$ cat config.mk
export PLATFORM = asap7
export DESIGN_NAME = hc595_chain_drive
export DESIGN_NICKNAME = d
export VERILOG_FILES = /design/src/rtl/hc595_chain_drive.sv
export SDC_FILE = /design/constraint.sdc
export NUM_CORES = 1
export LEC_CHECK = 0
export BUFFER_PORTS_ARGS = -buffer_cell BUFx2_ASAP7_75t_R
export CAP_MARGIN = 20
export CELL_PAD_IN_SITES_DETAIL_PLACEMENT = 0
export CELL_PAD_IN_SITES_GLOBAL_PLACEMENT = 2
export CORE_MARGIN = 1
export CORE_UTILIZATION = 40
export CORNER = BC
export DETAILED_ROUTE_END_ITERATION = 6
export GPL_TIMING_DRIVEN = 0
export PLACE_DENSITY = 0.84
export RECOVER_POWER = 50
export SYNTH_ARGS = -nofsm -noshare
export SYNTH_HDL_FRONTEND = slang
export SYNTH_SLANG_ARGS = --single-unit
$ cat constraint.sdc
# times in ps, capacitances in fF
create_clock -name clk -period 570 [get_ports clk]
set_input_delay 57 -clock clk [delete_from_list [all_inputs] [get_ports clk]]
set_output_delay 57 -clock clk [all_outputs]
set_load 2 [all_outputs]
$ cat src/rtl/hc595_chain_drive.sv
// rtl/hc595_chain_drive.sv - serial frame driver for a daisy-chained 74HC595 string
// Shifts a latched frame out at a programmable SCK rate, then pulses RCK; also drives SRCLR and OE.
module hc595_chain_drive #(
  parameter int MAX_BITS = 256,
  parameter int LEN_W    = 9,
  parameter int DIV_W    = 8
) (
  input  logic                clk,
  input  logic                rst,
  input  logic [MAX_BITS-1:0] wr_data,
  input  logic [LEN_W-1:0]    wr_len,
  input  logic                wr_lsb_first,
  input  logic [DIV_W-1:0]    sck_div,
  input  logic                wr_start,
  input  logic                clr_req,
  input  logic                oe_en,
  output logic                wr_ready,
  output logic                wr_done,
  output logic                hc595_ser,
  output logic                hc595_sck,
  output logic                hc595_rck,
  output logic                hc595_srclr_n,
  output logic                hc595_oe_n
);

  typedef enum logic [2:0] {
    S_IDLE,
    S_SETUP,
    S_HIGH,
    S_LATCH,
    S_CLEAR,
    S_CLR_LATCH,
    S_DONE
  } state_t;

  state_t              state_q, state_d;
  logic [MAX_BITS-1:0] data_q, data_d;
  logic [LEN_W-1:0]    len_q, len_d;
  logic                lsb_q, lsb_d;
  logic [DIV_W-1:0]    div_q, div_d;
  logic [DIV_W:0]      div_cnt_q, div_cnt_d;
  logic [LEN_W-1:0]    bit_cnt_q, bit_cnt_d;
  logic                oe_n_q, oe_n_d;

  logic [LEN_W-1:0]    len_eff;
  logic                h_end;
  logic [LEN_W-1:0]    bit_k;
  logic [LEN_W-1:0]    bit_idx;
  logic [MAX_BITS-1:0] data_shift;
  logic                cur_bit;

  assign len_eff = (wr_len > LEN_W'(MAX_BITS)) ? LEN_W'(MAX_BITS) : wr_len;
  assign h_end   = (div_cnt_q == {1'b0, div_q});

  // In LATCH the bit counter has already moved past the frame, so hold the last shifted bit.
  assign bit_k      = (state_q == S_LATCH) ? (len_q - LEN_W'(1)) : bit_cnt_q;
  assign bit_idx    = lsb_q ? bit_k : (len_q - LEN_W'(1) - bit_k);
  assign data_shift = data_q >> bit_idx;
  assign cur_bit    = data_shift[0];

  assign oe_n_d = ~oe_en;

  always_comb begin
    state_d       = state_q;
    data_d        = data_q;
    len_d         = len_q;
    lsb_d         = lsb_q;
    div_d         = div_q;
    div_cnt_d     = div_cnt_q;
    bit_cnt_d     = bit_cnt_q;
    wr_ready      = 1'b0;
    wr_done       = 1'b0;
    hc595_ser     = 1'b0;
    hc595_sck     = 1'b0;
    hc595_rck     = 1'b0;
    hc595_srclr_n = 1'b1;

    case (state_q)
      S_IDLE: begin
        wr_ready  = 1'b1;
        div_cnt_d = '0;
        bit_cnt_d = '0;
        if (clr_req || wr_start) begin
          data_d = wr_data;
          len_d  = len_eff;
          lsb_d  = wr_lsb_first;
          div_d  = sck_div;
        end
        if (clr_req) begin
          state_d = S_CLEAR;
        end else if (wr_start) begin
          state_d = (len_eff == '0) ? S_DONE : S_SETUP;
        end
      end
      S_SETUP: begin
        hc595_ser = cur_bit;
        if (h_end) begin
          div_cnt_d = '0;
          state_d   = S_HIGH;
        end else begin
          div_cnt_d = div_cnt_q + 1'b1;
        end
      end
      S_HIGH: begin
        hc595_ser = cur_bit;
        hc595_sck = 1'b1;
        if (h_end) begin
          div_cnt_d = '0;
          bit_cnt_d = bit_cnt_q + 1'b1;
          state_d   = (bit_cnt_q == len_q - LEN_W'(1)) ? S_LATCH : S_SETUP;
        end else begin
          div_cnt_d = div_cnt_q + 1'b1;
        end
      end
      S_LATCH: begin
        hc595_ser = cur_bit;
        hc595_rck = 1'b1;
        if (h_end) begin
          div_cnt_d = '0;
          state_d   = S_DONE;
        end else begin
          div_cnt_d = div_cnt_q + 1'b1;
        end
      end
      S_CLEAR: begin
        hc595_srclr_n = 1'b0;
        if (h_end) begin
          div_cnt_d = '0;
          state_d   = S_CLR_LATCH;
        end else begin
          div_cnt_d = div_cnt_q + 1'b1;
        end
      end
      S_CLR_LATCH: begin
        hc595_rck = 1'b1;
        if (h_end) begin
          div_cnt_d = '0;
          state_d   = S_DONE;
        end else begin
          div_cnt_d = div_cnt_q + 1'b1;
        end
      end
      S_DONE: begin
        wr_done = 1'b1;
        state_d = S_IDLE;
      end
      default: begin
        state_d = S_IDLE;
      end
    endcase
  end

  always_ff @(posedge clk) begin
    if (rst) begin
      state_q   <= S_IDLE;
      data_q    <= '0;
      len_q     <= '0;
      lsb_q     <= 1'b0;
      div_q     <= '0;
      div_cnt_q <= '0;
      bit_cnt_q <= '0;
      oe_n_q    <= 1'b1;
    end else begin
      state_q   <= state_d;
      data_q    <= data_d;
      len_q     <= len_d;
      lsb_q     <= lsb_d;
      div_q     <= div_d;
      div_cnt_q <= div_cnt_d;
      bit_cnt_q <= bit_cnt_d;
      oe_n_q    <= oe_n_d;
    end
  end

  assign hc595_oe_n = oe_n_q;

endmodule

# ---- After elaboration in Yosys (flattened, before gate mapping)
# Index checks and enable logic that the tools add are counted.
dict set report totals {
  reg_bits 296
  input_bits 279
}
dict set report classes {
  add_sub_neg 4
  magnitude_cmp 1
  eq_ne 13
  shift 1
  n_mux 22
  bitwise_logic 1
  n_reduce_logical 11
}
# cell count
set ops {}
lappend ops {{$shr A256 B9 Y1} 1}
lappend ops {{$mux W9} 5}
lappend ops {{$pmux W9 S2} 2}
lappend ops {{$mux W3} 7}
lappend ops {{$add A9 B1 Y9 const B} 2}
lappend ops {{$pmux W3 S5} 1}
lappend ops {{$eq A3 B3 Y1 const B} 3}
lappend ops {{$eq A9 B8 Y1} 1}
lappend ops {{$eq A9 B9 Y1} 1}
lappend ops {{$gt A9 B9 Y1 const B} 1}
lappend ops {{$logic_not A9 Y1} 1}
lappend ops {{$sub A9 B1 Y9 const B} 1}
lappend ops {{$sub A9 B9 Y9} 1}
lappend ops {{$eq A3 B2 Y1 const B} 2}
lappend ops {{$mux W1} 6}
lappend ops {{$ne A2 B2 Y1 const B} 3}
lappend ops {{$reduce_and A5 Y1} 1}
lappend ops {{$reduce_or A5 Y1} 1}
lappend ops {{$reduce_and A2 Y1} 2}
lappend ops {{$reduce_bool A2 Y1} 2}
lappend ops {{$eq A3 B1 Y1 const B} 1}
lappend ops {{$logic_not A3 Y1} 1}
lappend ops {{$ne A3 B3 Y1 const B} 1}
lappend ops {{$reduce_or A3 Y1} 1}
lappend ops {{other kinds (5)} 5}

# ---- Longest topological paths before layout
# Gate-level depths: netlist of run 1.
dict set report logic_depth {
  word_depth 7
  depth_mapped 16
}

# ---- Least setup slack after synthesis of run 1
# No wires, ideal clock.
dict set report synth_path {
  path_type {reg2out}
  start {register len_q[0]}
  end {output hc595_ser}
  arrival_ps 343.0
  path_slack_ps 170.0
  stages_incl_launch_ff 16
  n_path_buf 2
  cell_sequence {DFFHQNx1 > BUFx6f > AND2x4 > XNOR2x1 > OA211x2 > OA211x2 > OR3x1 > BUFx6f > OR5x1 > AO21x1 > OA211x2 > OR3x1 > AND3x1 > AOI211x1 > AO31x2 > AND4x1}
}
dict set report synth_between {
  elab_chain_len 6
}
# item line
set synth_rtl {}
lappend synth_rtl {{from (decl)} 38} ;# logic [LEN_W-1:0] len_q, len_d;
lappend synth_rtl {{from (signal assigned)} 166} ;# len_q <= len_d;
lappend synth_rtl {{$sub A9 B1 Y9 *} {56, 57}}
lappend synth_rtl {{$mux W9} 56} ;# assign bit_k = (state_q == S_LATCH) ? (len_q - LEN_W'(1)) : bit_cnt_q;
lappend synth_rtl {{$sub A9 B9 Y9} 57} ;# assign bit_idx = lsb_q ? bit_k : (len_q - LEN_W'(1) - bit_k);
lappend synth_rtl {{$mux W9 *} 57}
lappend synth_rtl {{$shr A256 B9 Y1 *} 58} ;# assign data_shift = data_q >> bit_idx;
lappend synth_rtl {{$mux W1 *} 78} ;# case (state_q)
lappend synth_rtl {{to (decl)} 19} ;# output logic hc595_ser,
# Mark *: on every way between the ends. The rest lies on a longest branch, timed or not.

# ---- Worst setup path after layout of run 1
dict set report layout_path {
  start {register len_q[2]}
  end {output hc595_ser}
}
# The elaborated chain is that of the path after synthesis.

==> results of run 1 <==
-- registers in the layout, summed over array words and instances (netlist names) --
signal      count
div_cnt_q       9
state_q         3
data_q        256
div_q           8
lsb_q           1
len_q           9
hc595_oe_n      1
bit_cnt_q       9
-- layout by cell type, fill, tap and decap left out, drive strengths merged --
| cell | count |
|---|---|
| OR4 | 37 |
| OA222 | 1 |
| AND4 | 8 |
| OAI21 | 13 |
| INV | 39 |
| OR2 | 13 |
| OR3 | 31 |
| AO221 | 2 |
| NOR2 | 23 |
| AO211 | 1 |
| CKINVDC | 1 |
| AOI211 | 4 |
| AND3 | 262 |
| AO32 | 5 |
| XNOR2 | 22 |
| NAND2 | 311 |
| BUF | 486 |
| AOI22 | 4 |
| NOR3 | 2 |
| OR5 | 35 |
| DFFHQN | 296 |
| AO31 | 3 |
| AND2 | 28 |
| OA211 | 294 |
| OA22 | 2 |
| NAND3 | 3 |
| OA21 | 29 |
| AO21 | 61 |
| XOR2 | 10 |
| OA31 | 5 |
| AOI21 | 18 |
-- cell type report --
class | count | area [µm²] | area share (%)
multi-input combinational | 1227 | 124 | 48.1
sequential | 296 | 86.3 | 33.5
timing repair buffer | 286 | 20.8 | 8.08
buffer | 175 | 13.0 | 5.02
clock buffer | 25 | 6.58 | 2.55
tap | 174 | 5.07 | 1.97
inverter | 34 | 1.49 | 0.577
clock inverter | 6 | 0.714 | 0.277
-- metal layers --
layer	part of all wire [%]	vias up	global-route usage [%]
M5	4.0	4	3.10
M6	0	2	0
M1	-	6872	-
M3	46	1241	24.1
M2	40	10200	28.9
M7	0.029	-	0.0335
M4	10	235	3.52
-- through the flow --
stage / cells / power (mW) / instance area, µm²
3_5_place_dp: 2191 / 4.78 / 251
3_3_place_gp: 2191 / 4.77 / 251
6_report: 2223 / 5.41 / 258
4_1_cts: 2223 / 5.40 / 258
5_1_grt: 2223 / 5.57 / 258
2_1_floorplan: 1732 / 4.27 / 225
-- worst min path at each step --
stage,start,depth (start not counted),slack (ps),to
after global routing,oe_en,3,3,hc595_oe_n$_SDFF_PP1_
after detailed placement,div_cnt_q[2]$_SDFFE_PP0P_,2,50,div_cnt_q[2]$_SDFFE_PP0P_
final,oe_en,3,5,hc595_oe_n$_SDFF_PP1_
after floorplan,div_cnt_q[2]$_SDFFE_PP0P_,2,47,div_cnt_q[2]$_SDFFE_PP0P_
after global placement,div_cnt_q[2]$_SDFFE_PP0P_,2,48,div_cnt_q[2]$_SDFFE_PP0P_
after CTS,wr_data[3],2,2,data_q[3]$_SDFFE_PP0P_
-- cell families after synthesis --
family,Yosys count
and+or+nand+nor,753
AOI/OAI and AO/OA,442
DFF,296
buffers and inverters,209
xor gates and xnor gates,32
-- power by group --
part | total [mW] | switching [mW] | internal, mW
Sequential | 1.62 | 0.252 | 1.37
Combinational | 3.17 | 1.63 | 1.53
Clock | 0.624 | 0.295 | 0.328
Total | 5.41 | 2.18 | 3.23
-- critical path, stage by stage, from the launching register on --
cell	delay (ps)
DFFHQNx1	56
AND3x1	37
XNOR2x2	36
OA21x2	16
AO21x1	16
AO21x1	25
OA21x2	19
OR3x1	43
OA211x2	44
OR3x1	21
AND3x1	15
AOI211x1	12
AO31x2	22
AND4x1	23
BUFx2	16
==> results.cfg, run 1 <==
[sta]
hold_slack_ps = 5.49
hold_viol_final = 0
finalSetupViolCount = 0
clock-skew-final_ps = 6.74
fin_tns_setup_ps = 0
rsz0062_at_grt = false
slew_viol_final = 0
tightest_slew_ps = 75.2
maxSlewHeadroom_pct = 76.5
min_period_ps = 532
max_freq_mhz = 1880
setup_ws_ps = 38.2
post-route-period-util_pct = 93.3

[clock_network]
cts_setup_buffers = 0
clock_latency_ps = 70
holdBufCountCts = 1
cts.sinks = 296
cts-htree-levels = 1
cts_resized = 0
cts_buffers = 18
clk_pin_slew_worst_paths_ps = 13
cts_buffer_depth = 3
cts-root-buf = BUFx8
cts_tree = built

[worst_setup_path]
r2r-end = bit_cnt_q[4]$_SDFFE_PP0P_
arrival_ps = 475
crit_path_end = hc595_ser
crit_type = reg2out
cp-startpoint = len_q[2]$_SDFFE_PP0P_
r2r_start = div_cnt_q[1]$_SDFFE_PP0P_
crit_fanout = 8
crit_required_ps = 513
r2r_setup_slack_ps = 269
start_kind = flip-flop
endpoint_kind = primary output
r2r_cells = 11

[outcome]
status = finished, final reports clean

[die]
rows = 87
fp.dieW_um = 25.7
core_area_um2 = 556
io_pins = 286
die_area_um2 = 661
die_h_um = 25.7
initial_utilization_pct = 40.5

[layout]
layout.nets = 2317
nFillCells = 3002
drive_gt1_share_pct = 43.9
area_delta_synth_final_pct = 14.8
final_core_util_pct = 46.4
diodes = 0

[global_routing]
globalRouteOverflowTotal = 0
grt_max_degree = 24
track_usage_pct = 12.2
grt_pass1_wl_mm = 10.0
grt_pass1_vias = 16900

[synthesis]
syn_nets = 2011
synth-seq-cells = 296
synth_common_cells = NAND2x1, DFFHQNx1, OA211x2
synth_seq_area_share_pct = 38.4
yosys.cell_count.top_type = NAND2x1
async_flop_share_pct = 0
synth_fa_ha_area_share_pct = 0
synth_cell_types = 34
synth_comb_area_leader = simple AND/OR/NAND/NOR gates
synth_top_area_cell = DFFHQNx1
ys_warn_count = 1
synth_flop_cell = DFFHQNx1
synth_compound_area_share_pct = 22.6
synth_area_um2 = 225
synth-simple-area-share_pct = 30.2
yosys.area.top_type_share_pct = 38.4
syn-instance-count = 1732
synth_xor_area_share_pct = 2.29
synthTopCellsByArea = DFFHQNx1, OA211x2, NAND2x1, AND3x1, BUFx2
avgSynthCellArea_um2 = 0.130

[drt]
wl_m2_mm = 2.77
drc = 0
drtPass1Iterations = 4
totalWireLength_mm = 7.00
wl_m4_um = 710
viasPerCell = 8.34
wire_per_inst_um = 3.15
detail_route.iter0.violations = 470
dr_wl_m3_mm = 3.23
num_vias = 18500
ant_nets = 0

[placed_design]
place_ws_ps = 110
port_buffers = 285
dp_hpwl_mm = 5.22
place_congestion = 0.586

[job]
cap_violations = 0

[power_and_ir_drop]
cellLeakagePower_nw = 166
ir_drop_v = 0.00531
powerDensity_nw_per_um2 = 21000

[hold_path]
hp-class = in2reg
(Power assumes the default switching activity.)
==> inputs of run 2 (changes only) <==
- REMOVE_ABC_BUFFERS: unset -> 1
==> run 2 against run 1 <==
Net effect: the run now ends with capacitance limit, slew limit unresolved; first-iteration DRC count down 10%; core utilization up 0.60 points; critical endpoint unchanged; critical path type unchanged; sequential power barely moved; critical path depth is 3 higher; largest power group unchanged; final cell count shrank 3.1%.
==> results.cfg, run 2 (synthesis gave the netlist of run 1 again) <==
[drt]
viasPerCell = 8.14
ant_nets = 0
wire_per_inst_um = 2.75
drc = 0
drtPass1Iterations = 4
totalWireLength_mm = 5.93
detail_route.iter0.violations = 422
num_vias = 17500

[power_and_ir_drop]
ir_drop_v = 0.00429
powerDensity_nw_per_um2 = 21200
cellLeakagePower_nw = 174

[layout]
nFillCells = 2863
top_register = data_q
diodes = 0
most-common-layout-cells = BUFx2, NAND2x1, OA211x2
layout.nets = 2247
mostFrequentLayoutCell = BUFx2
area_delta_synth_final_pct = 16.3
drive_gt1_share_pct = 42.8
largest_reg_flops = 256

[sta]
setup_ws_ps = 13.7
slew_viol_final = 72
post-route-period-util_pct = 97.6
max_freq_mhz = 1800
finalSetupViolCount = 0
tightest_slew_ps = 348
maxSlewHeadroom_pct = -8.77
fin_tns_setup_ps = 0
hold_viol_final = 0
min_period_ps = 556
clock-skew-final_ps = 4.99
rsz0062_at_grt = false

[worst_setup_path]
start_kind = flip-flop
crit_fanout = 24
r2r_setup_slack_ps = 84
crit_cells = 17
critical_path.top_delay_family = compound AO/OA/AOI/OAI gates
crit_required_ps = 513
crit_path_cell_trace = INVx1, AND2x2, OA211x2, OAI21x1, BUFx12f, BUFx12f, BUFx12, AND3x1, OR4x1, AND2x2, AO21x1, OA211x2, OA31x2, AOI211x1, AO31x2, AND4x1, BUFx2
cpMaxStageDelayCell = DFFHQNx2
crit_type = reg2out
endpoint_kind = primary output
crit_buf_inv = 5
arrival_ps = 499
r2r_cells = 13
critical-path-max-stage-delay_ps = 60

[global_routing]
grt_pass1_vias = 15900
track_usage_pct = 10.3
globalRouteOverflowTotal = 0
grt_pass1_wl_mm = 8.79
grt_max_degree = 82

[die]
io_pins = 286
core_area_um2 = 556
initial_utilization_pct = 40.5
rows = 87
fp.dieW_um = 25.7
die_h_um = 25.7
die_area_um2 = 661

[hold_path]
min_delay_path_depth = 2
hp-class = in2reg

[clock_network]
cts.sinks = 296
clock_latency_ps = 68
clk_pin_slew_worst_paths_ps = 16
cts_tree = built
cts-htree-levels = 1
cts_buffer_depth = 3
cts_buffers = 19
cts-root-buf = BUFx8

[placed_design]
dp_hpwl_mm = 3.96
place_congestion = 0.544
port_buffers = 285
place_ws_ps = -12.4

[job]
cap_violations = 1

[outcome]
status = finished with violations
violations = capacitance limit, slew limit
==> run 2: cell types whose count changed in the layout (fill, tap and decap cells not counted), sizes merged <==
| cell | before | now |
|---|---|---|
| AND3 | 262 | 264 |
| OA21 | 29 | 30 |
| BUF | 486 | 414 |
==> run 2: per-stage QoR <==
| step | util, % | instance area (µm²) | std cells | hold slack (ps) | power [mW] |
|---|---|---|---|---|---|
| after floorplan | - | 212 | 1557 | 46.9 | 4.75 |
| after global placement | 42.8 | 238 | 2016 | 48.2 | 4.66 |
| after detailed placement | 45.0 | 250 | 2061 | 49.7 | 4.86 |
| after CTS | 47.3 | 263 | 2142 | 0.0497 | 5.58 |
| after global routing | 47.0 | 261 | 2154 | 0.129 | 5.72 |
| final | 47.0 | 261 | 2154 | 5.03 | 5.53 |
==> run 2: final timing paths <==
check | end | start
worst min register to register | div_cnt_q[2]$_SDFFE_PP0P_ | div_cnt_q[2]$_SDFFE_PP0P_
worst max register to register | data_q[122]$_SDFFE_PP0P_ | state_q[1]$_SDFFE_PP0P_
worst max-delay path | hc595_ser | bit_cnt_q[1]$_SDFFE_PP0P_
worst min-delay path | data_q[237]$_SDFFE_PP0P_ | wr_data[237]
==> run 2: metal layers <==
layer | GRT usage (%) | up-vias | wire [µm]
M6 | 0.131 | 4 | 8
M7 | 0 | - | 3
M1 | - | 6736 | -
M5 | 3.53 | 8 | 311
M4 | 3.10 | 186 | 532
M2 | 25.3 | 9687 | 2490
M3 | 18.8 | 912 | 2590
==> run 2: layout make-up <==
type,instances,area (µm²),share of cell area [%]
clock inverters,6,0.933,0.357
repair buffers,387,35.3,13.5
flip-flops and latches,296,86.4,33.1
inverters,34,1.52,0.580
well taps,174,5.07,1.94
multi-input cells,1230,125,47.8
clock buffers,27,7.13,2.73
==> run 2: timing repair <==
| item | CTS | global route |
|---|---|---|
| endpoints found under the setup margin | 1 | 1 |
| pin swaps | 4 | 7 |
| cloned | 2 | 1 |
| hold endpoints to repair | 31 | 0 |
| setup buffers | 14 | 11 |
| resized for setup | 15 | 3 |
| hold buffers | 32 | 0 |
==> run 2: power by group <==
group	internal (mW)	total [mW]	leakage (nW)	switching (mW)
Clock	0.361	0.674	7.69	0.313
Sequential	1.37	1.61	47.9	0.241
Combinational	1.69	3.24	118	1.55
Total	3.43	5.53	174	2.10
==> inputs of run 3 (changes only) <==
- CELL_PAD_IN_SITES_DETAIL_PLACEMENT: 0 -> unset
- CELL_PAD_IN_SITES_GLOBAL_PLACEMENT: 2 -> unset
- CORE_UTILIZATION: 40 -> 56
- PLACE_DENSITY: 0.84 -> 0.77
==> run 3 against run 2 <==
Net effect: final area up 7.7%; fmax down 0.39%; largest power group unchanged; the flow now finishes without violations; worst hold slack improved by 0.30 ps; via count is 8.5% higher; combinational power up 3%; largest cell class unchanged; critical path depth down 2; routed wire length shrank 2.5%; core utilization increased by 24 points; global-route usage increased by 3.3 points; worst setup slack lost 2.2 ps.
==> results.cfg, run 3 (synthesis gave the netlist of run 1 again) <==
[outcome]
status = finished, final reports clean

[clock_network]
clk_pin_slew_worst_paths_ps = 13
cts_buffers = 36
cts.sinks = 296
clock_latency_ps = 75
cts_tree = built
cts-htree-levels = 2
cts-root-buf = BUFx4
cts_buffer_depth = 3

[sta]
max_freq_mhz = 1790
min_period_ps = 559
finalSetupViolCount = 0
slew_viol_final = 0
post-route-period-util_pct = 98.0
maxSlewHeadroom_pct = 20.9
clock-skew-final_ps = 5.72
tightest_slew_ps = 253
hold_viol_final = 0

[layout]
final-seq-area_um2 = 86.4
nFillCells = 1914
multiInputGateArea_um2 = 125
largest_reg_flops = 256
drive_gt1_share_pct = 49.5
final_cells = 2393
layout.nets = 2500
diodes = 0
design_area_um2 = 281
top_register = data_q
most-common-layout-cells = BUFx2, NAND2x1, OA211x2
mostFrequentLayoutCell = BUFx2
area_delta_synth_final_pct = 25.2

[die]
io_pins = 286
die_area_um2 = 485
initial_utilization_pct = 57.1
core_area_um2 = 394
fp.dieW_um = 22.0
die_h_um = 22.0
rows = 73

[placed_design]
dp_hpwl_mm = 3.60
placed_area_um2 = 249
port_buffers = 285
dp_cells = 2031
place_congestion = 0.553

[worst_setup_path]
crit_fanout = 65
critical-path-max-stage-delay_ps = 50
endpoint_kind = primary output
cpMostUsedCell = AND3x1
start_kind = flip-flop
crit_required_ps = 513
cpMaxStageDelayCell = DFFHQNx2
crit_path_cell_trace = BUFx3, OR2x2, AO32x1, AND3x4, BUFx16f, AND3x1, OR5x1, AO21x1, OA211x2, OR3x1, AND3x1, AOI211x1, AO31x2, AND4x1, BUFx2
arrival_ps = 502
crit_type = reg2out

[drt]
drtPass1Iterations = 4
num_vias = 19000
detail_route.iter0.violations = 543
drc = 0
totalWireLength_mm = 5.78
viasPerCell = 7.95
ant_nets = 0
wire_per_inst_um = 2.42

[power_and_ir_drop]
cellLeakagePower_nw = 187
finalPower_mw = 5.62
ir_drop_v = 0.00728
powerDensity_nw_per_um2 = 20000

[global_routing]
grt_pass1_wl_mm = 8.63
track_usage_pct = 13.7
globalRouteOverflowTotal = 0
grt_max_degree = 101
grt_pass1_vias = 17300

[job]
cap_violations = 0

[hold_path]
hp-class = in2reg
==> run 3: final cells by class <==
| cell class | count | area share [%] |
|---|---|---|
| timing repair buffer | 622 | 19.6 |
| inverter | 34 | 0.539 |
| clock buffer | 62 | 3.07 |
| sequential | 296 | 30.7 |
| tap | 146 | 1.51 |
| multi-input combinational | 1231 | 44.4 |
| clock inverter | 2 | 0.161 |
==> run 3: timing repair <==
action / CTS / global route
gates cloned: 2 / 3
gates resized for setup: 13 / 3
setup endpoints to repair: 1 / 1
hold endpoints to repair: 217 / 47
pin swaps: 4 / 5
hold buffers: 218 / 47
setup buffers: 11 / 17
==> run 3: final timing paths <==
path,start,endpoint,slack [ps],depth (start not counted)
min reg2reg,div_cnt_q[2]$_SDFFE_PP0P_,div_cnt_q[2]$_SDFFE_PP0P_,51,2
min,rst,div_cnt_q[6]$_SDFFE_PP0P_,5,2
max reg2reg,state_q[0]$_SDFFE_PP0P_,data_q[202]$_SDFFE_PP0P_,187,12
max,len_q[0]$_SDFFE_PP0P_,hc595_ser,11,15
==> run 3: report_power, final <==
group          switching [mW]  internal (mW)
registers               0.248           1.38
logic                    1.56           1.78
clock network           0.291          0.369
==> run 3: metrics by stage <==
step	setup slack [ps]	setup TNS (ps)	hold WS (ps)	util (%)
after floorplan	-781	-202650	46.9	-
after detailed placement	2.19	0	49.8	63.3
after global placement	-1030	-265986	48.2	60.1
after CTS	0.316	0	0.0402	70.1
final	11.5	0	5.34	71.4
after global routing	-0.440	-0.440	0.651	71.4
==> run 3: routing by layer <==
| layer | routed length (µm) | vias up | track usage, % |
|---|---|---|---|
| M1 | - | 7258 | - |
| M2 | 2020 | 10200 | 31.1 |
| M3 | 2780 | 1356 | 27.2 |
| M4 | 719 | 253 | 4.34 |
| M5 | 256 | 2 | 4.07 |
| M6 | 7 | 0 | 0 |
| M7 | 0 | - | 0 |
==> run 3: worst max-delay path, delay by kind of cell (launching register included) <==
family,cells,cell delay [ps]
AO/OA/AOI/OAI,5,114
flip-flops,1,50
buffers and inverters,3,54
AND/OR/NAND/NOR,7,168
